===== src/rtl/up_apb4.sv =====
// up_apb4: registered APB4 slave to uP register-bank bridge with timeout, access filtering and PSLVERR
// Ports:
//   clk, rst                 rising-edge clock, asynchronous active-high reset
//   s_apb_*                  APB4 slave side (paddr, psel, penable, pwrite, pprot, pwdata, pstrb in;
//                            pready, prdata, pslverr out)
//   up_rreq/rack/raddr/rdata uP read channel: level request held until rack, rdata valid with rack
//   up_wreq/wack/waddr/wdata/wstrb  uP write channel: level request held until wack
module up_apb4 #(
   parameter int ADDRESS_WIDTH   = 16,
   parameter int BUS_WIDTH       = 4,
   parameter int TIMEOUT_CYCLES  = 255,
   parameter bit ERR_ON_MISALIGN = 1,
   parameter bit PRIV_ONLY       = 0
) (
   input  logic                     clk,
   input  logic                     rst,
   input  logic [ADDRESS_WIDTH-1:0] s_apb_paddr,
   input  logic                     s_apb_psel,
   input  logic                     s_apb_penable,
   input  logic                     s_apb_pwrite,
   input  logic [2:0]               s_apb_pprot,
   input  logic [BUS_WIDTH*8-1:0]   s_apb_pwdata,
   input  logic [BUS_WIDTH-1:0]     s_apb_pstrb,
   output logic                     s_apb_pready,
   output logic [BUS_WIDTH*8-1:0]   s_apb_prdata,
   output logic                     s_apb_pslverr,
   output logic                     up_rreq,
   input  logic                     up_rack,
   output logic [ADDRESS_WIDTH-1:0] up_raddr,
   input  logic [BUS_WIDTH*8-1:0]   up_rdata,
   output logic                     up_wreq,
   input  logic                     up_wack,
   output logic [ADDRESS_WIDTH-1:0] up_waddr,
   output logic [BUS_WIDTH*8-1:0]   up_wdata,
   output logic [BUS_WIDTH-1:0]     up_wstrb
);
   localparam int DW = BUS_WIDTH * 8;
   localparam int CW = (TIMEOUT_CYCLES > 0) ? $clog2(TIMEOUT_CYCLES + 1) : 1;
   localparam logic [1:0] IDLE = 2'd0, WAIT = 2'd1, RESP = 2'd2;
   logic [1:0]               state;
   logic [CW-1:0]            cnt;
   logic [ADDRESS_WIDTH-1:0] addr;
   logic                     wr;
   logic                     err;
   logic [DW-1:0]            wr_data;
   logic [DW-1:0]            rd_data;
   logic [BUS_WIDTH-1:0]     wr_strb;
   logic                     setup;
   logic                     illegal;
   logic                     ack;
   logic                     to_hit;
   logic                     unused;
   always_comb begin
      setup   = s_apb_psel && !s_apb_penable;
      // low address bits below the bus width must be zero for an aligned transfer
      illegal = (ERR_ON_MISALIGN && ((s_apb_paddr & ADDRESS_WIDTH'(BUS_WIDTH - 1)) != '0)) ||
                (PRIV_ONLY && !s_apb_pprot[0]);
      // only the ack matching the pending direction counts
      ack     = wr ? up_wack : up_rack;
      to_hit  = (TIMEOUT_CYCLES != 0) && (cnt == CW'(TIMEOUT_CYCLES - 1));
   end
   assign unused = ^s_apb_pprot[2:1];
   always_ff @(posedge clk or posedge rst) begin
      if (rst) begin
         state   <= IDLE;
         cnt     <= '0;
         addr    <= '0;
         wr      <= 1'b0;
         err     <= 1'b0;
         wr_data <= '0;
         wr_strb <= '0;
         rd_data <= '0;
      end else begin
         case (state)
            IDLE: if (setup) begin
               addr    <= s_apb_paddr;
               wr      <= s_apb_pwrite;
               wr_data <= s_apb_pwdata;
               wr_strb <= s_apb_pwrite ? s_apb_pstrb : '0;
               cnt     <= '0;
               if (illegal) begin
                  state   <= RESP;
                  err     <= 1'b1;
                  rd_data <= '0;
               end else begin
                  state <= WAIT;
                  err   <= 1'b0;
               end
            end
            WAIT: begin
               cnt <= cnt + CW'(1);
               // ack takes priority over a timeout landing in the same cycle
               if (ack) begin
                  state   <= RESP;
                  err     <= 1'b0;
                  rd_data <= wr ? '0 : up_rdata;
               end else if (to_hit) begin
                  state   <= RESP;
                  err     <= 1'b1;
                  rd_data <= '0;
               end
            end
            default: state <= IDLE;
         endcase
      end
   end
   // requests decode straight from the state flop so reset drops them asynchronously
   assign s_apb_pready  = state == RESP;
   assign s_apb_pslverr = (state == RESP) && err;
   assign s_apb_prdata  = rd_data;
   assign up_rreq       = (state == WAIT) && !wr;
   assign up_wreq       = (state == WAIT) && wr;
   assign up_raddr      = addr;
   assign up_waddr      = addr;
   assign up_wdata      = wr_data;
   assign up_wstrb      = wr_strb;
endmodule


===== config.mk =====
export PLATFORM = ihp-sg13g2
export DESIGN_NAME = up_apb4
export DESIGN_NICKNAME = d
export VERILOG_FILES = /design/src/rtl/up_apb4.sv
export SDC_FILE = /design/constraint.sdc
export NUM_CORES = 1
export LEC_CHECK = 0
export ABC_AREA = 1
export BUFFER_PORTS_ARGS = -buffer_cell sg13g2_buf_4
export CORE_MARGIN = 20
export CORE_UTILIZATION = 52
export CTS_CLUSTER_SIZE = 4
export DETAILED_ROUTE_END_ITERATION = 8
export PLACE_DENSITY = 0.87
export SETUP_SLACK_MARGIN = 0.2
export SLEW_MARGIN = 20
export SYNTH_ARGS = -nofsm -noshare
export SYNTH_HDL_FRONTEND = slang
export SYNTH_SLANG_ARGS = --single-unit

===== constraint.sdc =====
create_clock -name clk -period 3.5 [get_ports clk]
set_clock_uncertainty 0.1 [all_clocks]
set_input_delay 0.35 -clock clk [delete_from_list [all_inputs] [get_ports clk]]
set_output_delay 0.35 -clock clk [all_outputs]
set_load 0.02 [all_outputs]

==> results of run 1 <==
-- tightest hold or removal path, delay by kind of cell --
family                 cells  cell delay, ns
and+or+nand+nor            2            0.07
buffers and inverters      1            0.06
-- flip-flops by register name, indices dropped and copies added (netlist names) --
name,cells
state,2
cnt,8
up_raddr,16
up_wdata,32
wr,1
err,1
s_apb_prdata,32
up_wstrb,4
-- metal layers --
metal	vias up	global-route usage	wire length, um
Metal5	-	0	0
Metal3	43	0.121	6260
Metal4	0	0	212
Metal2	1448	0.254	10400
Metal1	1643	-	-
-- report_power, final --
part	internal (mW)	switching, mW	total (mW)
combinational	0.738	0.681	1.42
sequential	2.07	0.196	2.26
clock	0.345	0.259	0.604
-- cells in the mapped netlist (4+ instances only) --
cell / number
buf_4: 4
o21ai_1: 15
nor2_2: 5
nand3_1: 5
nand2_1: 60
nand2_2: 61
nor2_1: 13
inv_1: 17
dfrbpq_1: 96
buf_1: 18
mux2_1: 46
buf_2: 4
-- cell families after synthesis --
| logic type | after synthesis | share of synthesized area |
|---|---|---|
| AO/OA/AOI/OAI | 18 | 0.0215 |
| buffers and inverters | 48 | 0.0643 |
| flip-flops | 96 | 0.620 |
| multiplexers | 46 | 0.110 |
| AND/OR/NAND/NOR | 155 | 0.184 |
-- stage by stage --
step,hold WS (ns),area (um2),cells
after floorplan,0.167,7590,363
after global placement,0.179,10200,558
after detailed placement,0.181,10200,558
after CTS,0.0700,10600,575
after global routing,0.0504,10600,575
final,0.0776,10600,575
-- final timing paths --
kind | start | endpoint | slack (ns) | depth (start not counted)
max | cnt[2] | s_apb_prdata[23] | 1.75 | 9
min | up_rdata[30] | s_apb_prdata[30] | 0.08 | 3
max reg2reg | cnt[2] | s_apb_prdata[23] | 1.75 | 9
min reg2reg | s_apb_prdata[31] | s_apb_prdata[31] | 0.19 | 2
max in group asynchronous | rst | state[0] | 2.16 | 6
min in group asynchronous | rst | up_wdata[3] | 0.15 | 2
-- final cells by class --
| class | count | area share |
|---|---|---|
| clock buffer | 17 | 0.0369 |
| sequential | 96 | 0.442 |
| multi-input combinational | 219 | 0.225 |
| inverter | 18 | 0.00973 |
| timing repair buffer | 225 | 0.286 |
==> flow_metrics.py, run 1 <==
metrics = {
    "outcome": {
        "outcome": "finished, violations left",
        "failed_checks": "fanout limit",
    },
    "drt": {
        "drt_wl_total_um": 16900,
        "avgViaCountPerCell": 5.45,
        "ant_nets": 0,
        "wl_per_cell_um": 29.4,
        "dr.pass1.iters": 4,
        "drc": 0,
        "vias": 3134,
        "drtIter0Drc": 150,
    },
    "layout": {
        "final_cell_mix": "buf_4, dfrbpq_1, nand2_2",
        "seq_area_um2": 4700,
        "diodes": 0,
        "drive_gt1_frac": 0.485,
        "n_fill_cell": 583,
        "multi_input_area_um2": 2400,
        "areaGrowthSynthToFinish_pct": 40.2,
        "nets": 671,
        "final_common_cell": "buf_4",
        "utilization": 0.753,
    },
    "floorplanning": {
        "fp.dieArea_um2": 25900,
        "tap_cells": 0,
        "core_area_um2": 14100,
        "rows": 31,
        "initial_core_util": 0.537,
        "die_y_um": 161,
        "chipWidth_um": 161,
        "io_pins": 198,
    },
    "placement": {
        "gp_congestion": 0.585,
        "hpwl_um": 14300,
        "place_ws_ns": 1.52,
        "io_buffers": 194,
    },
    "global_routing": {
        "antenna_found_initial": 0,
        "overflow": 0,
        "grt_max_degree": 17,
        "grt_pass1_vias": 3430,
        "grt_pass1_wl_um": 25400,
        "track_usage": 0.0898,
    },
    "job": {
        "drv_cap": 0,
    },
    "worst_setup_path": {
        "crit_chain": "nand2_2 > nor2_2 > nand2_1 > nand2_2 > nand3_1 > buf_1 > buf_1 > nand2_2 > nand2_2",
        "endpoint_kind": "flip-flop",
        "crit_top_cell": "nand2_2",
        "path_class": "flip-flop to flip-flop",
        "cp_num_buf_inv": 2,
        "cp.arrival_ns": 1.87,
        "cp_slowest_cell": "nand3_1",
        "cpPeakStageDelay_ns": 0.39,
        "cp_max_fo": 8,
        "start_kind": "flip-flop",
        "cp_top_family": "simple AND/OR/NAND/NOR gates",
        "required_ns": 3.62,
    },
    "timing": {
        "period_share": 0.500,
        "hold_viol": 0,
        "finalSetupViolations": 0,
        "setup_tns_ns": 0,
        "layout_setup_ws_ns": 1.75,
        "rsz0062_at_grt": "no",
        "clock.fmax_mhz": 571,
        "tightest_slew_ns": 0.478,
        "drv_slew": 0,
        "finalCriticalPeriod_ns": 1.75,
        "relSlewSlack": 0.809,
        "drv_fanout": 1,
    },
    "clock_tree": {
        "cts_resized": 0,
        "clock-sinks": 96,
        "path_clk_slew_ns": 0.04,
        "clock_latency_ns": 0.34,
        "h-tree-depth": 4,
        "cts_root_buf": "buf_4",
        "clockBufferDepth": 2,
        "cts_tree": "done",
        "cts_setup_buffers": 0,
        "tritoncts.num_buffers": 17,
        "hold_buffers": 0,
    },
    "synth": {
        "synth_area_per_cell_um2": 20.9,
        "synth_area_um2": 7590,
        "synthFlopType": "dfrbpq_1",
        "yosysTopAreaCellShare": 0.620,
        "synth-seq-cells": 96,
        "synth_nets": 457,
        "synth_warnings": 1,
        "ys_types": 21,
        "postSynthCellCount": 363,
        "synthTopCellsByArea": "dfrbpq_1, mux2_1, nand2_2",
        "synth_area_leader_cell": "dfrbpq_1",
        "yosysSeqAreaShare": 0.620,
    },
    "power": {
        "vdd_ir_drop_max_mv": 5.95,
        "power.leakage_nw": 320,
        "p_per_area_nw_per_um2": 403,
        "power_mw": 4.29,
    },
    "min_path": {
        "hold_path.class": "input port to flip-flop",
    },
}
Power figures use the tool's default switching activity.
==> inputs of run 2 (changes only) <==
CORE_UTILIZATION = 49   (was 52)
PLACE_DENSITY = 0.82   (was 0.87)
clock period = 1.8 ns   (was 3.5 ns; I/O delays follow)
==> flow_metrics.py, run 2 (synthesis results as in run 1) <==
metrics = {
    "outcome": {
        "outcome": "finished, violations left",
        "failed_checks": "fanout limit",
    },
    "layout": {
        "final_common_cell": "buf_4",
        "final_cell_mix": "buf_4, dfrbpq_1, dlygate4sd3_1",
        "seq_area_um2": 4700,
        "multi_input_area_um2": 2400,
        "diodes": 0,
        "utilization": 0.807,
        "n_fill_cell": 493,
        "areaGrowthSynthToFinish_pct": 59.4,
        "drive_gt1_frac": 0.429,
        "nets": 762,
    },
    "global_routing": {
        "track_usage": 0.104,
        "grtUsagemetal3": 0.122,
        "antenna_found_initial": 0,
        "use_metal4": 0.00699,
        "grt_pass1_vias": 3850,
        "metal2_usage": 0.309,
        "grt_busiest_layer": "Metal2",
        "grt_max_degree": 17,
        "overflow": 0,
        "grt_pass1_wl_um": 30100,
    },
    "drt": {
        "dr.pass1.iters": 4,
        "drtIter0Drc": 201,
        "drt_wl_total_um": 20600,
        "avgViaCountPerCell": 5.52,
        "vias": 3679,
        "drc": 0,
        "ant_nets": 0,
        "wl_per_cell_um": 30.9,
    },
    "clock_tree": {
        "clock-sinks": 96,
        "h-tree-depth": 4,
        "cts_tree": "done",
        "clock_latency_ns": 0.33,
        "path_clk_slew_ns": 0.04,
        "tritoncts.num_buffers": 17,
        "clockBufferDepth": 2,
        "cts_root_buf": "buf_4",
    },
    "power": {
        "power_frac_comb": 0.348,
        "p_per_area_nw_per_um2": 713,
        "vdd_ir_drop_max_mv": 12.7,
        "power.leakage_nw": 330,
        "power.internal_mw": 6.27,
        "p_seq_frac": 0.514,
        "power_frac_clock": 0.138,
        "swShare": 0.273,
        "p_sw_mw": 2.35,
    },
    "timing": {
        "period_share": 0.793,
        "rsz0062_at_grt": "no",
        "drv_fanout": 1,
        "finalCriticalPeriod_ns": 1.43,
        "tightest_slew_ns": 0.245,
        "drv_slew": 0,
        "clock.fmax_mhz": 701,
        "setup_tns_ns": 0,
        "relSlewSlack": 0.902,
        "finalSetupViolations": 0,
        "hold_viol": 0,
    },
    "placement": {
        "hpwl_um": 14700,
        "io_buffers": 194,
        "gp_congestion": 0.577,
    },
    "min_path": {
        "hold_start": "s_apb_pwrite",
        "hold_path.class": "input port to flip-flop",
    },
    "worst_setup_path": {
        "required_ns": 1.91,
        "cpPeakStageDelay_ns": 0.24,
        "cp_slowest_cell": "dfrbpq_1",
        "start_kind": "flip-flop",
        "crit_chain": "inv_4 > nor2_2 > nand2_2 > nor2_2 > nand2_2 > nand3_1 > buf_4 > buf_1 > nand2_2 > nand2_2",
        "reg2reg_from": "state[0]",
        "path_class": "flip-flop to flip-flop",
        "cp_top_family": "simple AND/OR/NAND/NOR gates",
        "crit_top_cell": "nand2_2",
        "cp.arrival_ns": 1.54,
        "cp_num_buf_inv": 3,
        "startpoint": "state[0]",
        "cp_max_fo": 8,
        "endpoint_kind": "flip-flop",
    },
    "floorplanning": {
        "tap_cells": 0,
        "core_area_um2": 15000,
        "chipWidth_um": 164,
        "die_y_um": 164,
        "initial_core_util": 0.506,
        "rows": 32,
        "io_pins": 198,
        "fp.dieArea_um2": 27000,
    },
    "job": {
        "drv_cap": 0,
    },
}
run 2: cell types whose count changed in the layout (fill, tap and decap cells not counted):
cell	delta
buf_1	+1
buf_8	+1
inv_2	+1
buf_4	+1
dlygate4sd3_1	+84
inv_1	-1
buf_2	+4
run 2: cell type report:
cell class                 count  area share
clock buffer                  17      0.0324
inverter                      18     0.00870
multi-input combinational    219       0.198
sequential                    96       0.389
timing repair buffer         316       0.372
run 2: layer usage:
| metal | vias to the layer above | wire [um] |
|---|---|---|
| Metal1 | 1830 | - |
| Metal2 | 1720 | 12900 |
| Metal3 | 126 | 6620 |
| Metal4 | 3 | 1080 |
| Metal5 | - | 27 |
run 2: repair_timing:
action	CTS	global route
endpoints found under the setup margin	0	7
endpoints found under the hold margin	84	0
setup buffers	0	3
hold buffers	84	0
gates resized for setup	0	0
run 2: per-stage QoR:
stage	setup WS, ns	instances	total power, mW	hold slack [ns]	instance area (um2)
after floorplan	0.473	363	5.91	0.167	7590
after global placement	0.242	562	7.19	0.179	10300
after detailed placement	0.222	562	7.28	0.182	10300
after CTS	0.271	663	8.58	0.00585	12100
after global routing	0.282	666	8.97	0.0331	12100
final	0.373	666	8.62	0.0318	12100
run 2: final timing paths:
check,slack (ns),to,cells past startpoint
worst max-delay path,0.37,s_apb_prdata[11],10
worst max register to register,0.37,s_apb_prdata[11],10
worst min-delay path,0.03,wr,3
max in group asynchronous,1.05,up_raddr[11],4
min in group asynchronous,0.11,cnt[3],3
worst min register to register,0.19,s_apb_prdata[7],2
run 2: tightest hold or removal path: cells and delay by family:
family	cells	cell delay, ns
AND/OR/NAND/NOR	1	0.12
AO/OA/AOI/OAI	1	0.06
buffers and inverters	1	0.06
run 2: power by group through the flow:
stage	Sequential [mW]	Combinational [mW]	Clock, mW
final	4.43	3.00	1.19
after global routing	4.50	3.19	1.28
after CTS	4.41	2.96	1.20
after detailed placement	4.43	2.84	0
after global placement	4.41	2.79	0
after floorplan	4.75	1.16	0
==> inputs of run 3 (changes only) <==
clock period = 1.4 ns   (was 1.8 ns; I/O delays follow)
==> flow_metrics.py, run 3 (synthesis results as in run 1) <==
metrics = {
    "outcome": {
        "outcome": "finished, violations left",
        "failed_checks": "fanout limit",
    },
    "global_routing": {
        "overflow": 0,
        "antenna_found_initial": 0,
        "grt_pass1_wl_um": 31200,
        "metal2_usage": 0.329,
        "grt_pass1_vias": 3880,
        "use_metal4": 0.00630,
        "grt_max_degree": 17,
        "grtUsagemetal3": 0.122,
        "track_usage": 0.108,
        "grt_busiest_layer": "Metal2",
    },
    "drt": {
        "ant_nets": 0,
        "drc": 0,
        "avgViaCountPerCell": 5.65,
        "drtIter0Drc": 267,
        "vias": 3916,
        "drt_wl_total_um": 22300,
        "wl_per_cell_um": 32.2,
        "dr.pass1.iters": 4,
    },
    "min_path": {
        "min_path_cells": 4,
        "hold_start": "s_apb_psel",
        "hold_path.class": "input port to flip-flop",
        "min_to": "up_raddr[0]",
    },
    "clock_tree": {
        "tritoncts.num_buffers": 17,
        "clockBufferDepth": 2,
        "cts_tree": "done",
        "clock_latency_ns": 0.33,
        "clock-sinks": 96,
        "path_clk_slew_ns": 0.04,
        "h-tree-depth": 4,
        "cts_root_buf": "buf_4",
    },
    "floorplanning": {
        "die_y_um": 164,
        "io_pins": 198,
        "chipWidth_um": 164,
        "fp.dieArea_um2": 27000,
        "tap_cells": 0,
        "rows": 32,
        "core_area_um2": 15000,
        "initial_core_util": 0.506,
    },
    "layout": {
        "utilization": 0.834,
        "final_cell_mix": "buf_4, dfrbpq_1, dlygate4sd3_1",
        "n_fill_cell": 482,
        "final_common_cell": "buf_4",
        "areaGrowthSynthToFinish_pct": 64.7,
        "nets": 789,
        "drive_gt1_frac": 0.446,
        "diodes": 0,
    },
    "timing": {
        "drv_slew": 0,
        "hold_ws_ns": 0.0305,
        "period_share": 0.941,
        "rsz0062_at_grt": "yes",
        "finalSetupViolations": 0,
        "setup_tns_ns": 0,
        "hold_viol": 0,
        "finalCriticalPeriod_ns": 1.32,
        "drv_fanout": 1,
        "relSlewSlack": 0.900,
        "tightest_slew_ns": 0.251,
        "clock.fmax_mhz": 759,
    },
    "worst_setup_path": {
        "required_ns": 1.52,
        "reg2reg_from": "state[0]",
        "crit_chain": "inv_4 > nor2_2 > buf_1 > nand2_2 > nor2_2 > nand2_2 > nand3_1 > buf_2 > buf_8 > buf_1 > nand2_1 > nand2_1",
        "cp_slowest_cell": "dfrbpq_2",
        "r2r_cells": 12,
        "cp_max_fo": 5,
        "cpPeakStageDelay_ns": 0.22,
        "path_class": "flip-flop to flip-flop",
        "start_kind": "flip-flop",
        "cp.arrival_ns": 1.43,
        "cp_num_buf_inv": 5,
        "cp_top_family": "simple AND/OR/NAND/NOR gates",
        "endpoint_kind": "flip-flop",
        "r2r_end": "s_apb_prdata[30]",
        "rrSetupSlack_ns": 0.08,
    },
    "power": {
        "power.leakage_nw": 306,
        "vdd_ir_drop_max_mv": 10.7,
        "power_frac_comb": 0.372,
        "power.internal_mw": 8.33,
        "p_sw_mw": 3.21,
        "swShare": 0.278,
        "power_frac_clock": 0.133,
        "p_seq_frac": 0.495,
        "p_per_area_nw_per_um2": 924,
    },
    "job": {
        "drv_cap": 0,
    },
    "placement": {
        "io_buffers": 194,
        "gp_congestion": 0.591,
        "hpwl_um": 14600,
    },
}
[run 3: cell count changes in the layout (fill, tap and decap cells not counted), sizes merged]
cell | before | now
buf | 249 | 273
dlygate4sd3 | 84 | 87
[run 3: how the worst max path moves through the flow]
stage / cells after the start / slack (ns) / start / end
final: 12 / 0.08 / state[0] / s_apb_prdata[30]
after global routing: 12 / 0.04 / state[0] / s_apb_prdata[30]
after CTS: 9 / 0.19 / cnt[2] / s_apb_prdata[7]
after detailed placement: 8 / 0.09 / state[1] / s_apb_prdata[7]
after global placement: 8 / 0.14 / state[1] / s_apb_prdata[7]
after floorplan: 10 / 0.33 / state[0] / s_apb_prdata[10]
[run 3: what timing repair did]
action	CTS	global route
hold buffers	86	1
setup buffers	4	19
endpoints found under the hold margin	86	2
pin swaps	1	9
setup endpoints to repair	35	67
gates resized for setup	15	21
[run 3: worst register-to-register path: stages (launching register included)]
cell and delay [ns]:
dfrbpq_2 0.22, inv_4 0.03, nor2_2 0.06, buf_1 0.09, nand2_2 0.05, nor2_2 0.06
nand2_2 0.07, nand3_1 0.08, buf_2 0.12, buf_8 0.08, buf_1 0.10, nand2_1 0.08
nand2_1 0.05
[run 3: power by group through the flow]
stage          combinational (mW)  clock [mW]  sequential (mW)
2_1_floorplan                1.49           0             6.10
3_3_place_gp                 3.58           0             5.66
3_5_place_dp                 3.66           0             5.69
4_1_cts                      3.93        1.55             5.67
5_1_grt                      4.52        1.63             5.80
6_report                     4.29        1.53             5.72
[run 3: area by class of cell]
type / instances / area [um2] / share of cell area
Sequential cell: 96 / 4710 / 0.377
Multi-Input combinational cell: 219 / 2420 / 0.194
Timing Repair Buffer: 343 / 4850 / 0.388
Clock buffer: 17 / 392 / 0.0314
Inverter: 18 / 122 / 0.00973
[run 3: routing by layer]
layer,wire (um),up-vias
Metal3,7120,167
Metal2,13900,1861
Metal1,-,1888
Metal5,0,-
Metal4,1330,0
[run 3: stage by stage]
| stage | instance area, um2 | total power [mW] | std cells | setup WS (ns) |
|---|---|---|---|---|
| floorplan | 7590 | 7.59 | 363 | 0.327 |
| global placement | 10300 | 9.24 | 566 | 0.139 |
| detailed placement | 10300 | 9.35 | 566 | 0.0932 |
| CTS | 12200 | 11.1 | 673 | 0.192 |
| global route | 12500 | 12.0 | 693 | 0.0374 |
| finish | 12500 | 11.5 | 693 | 0.0819 |
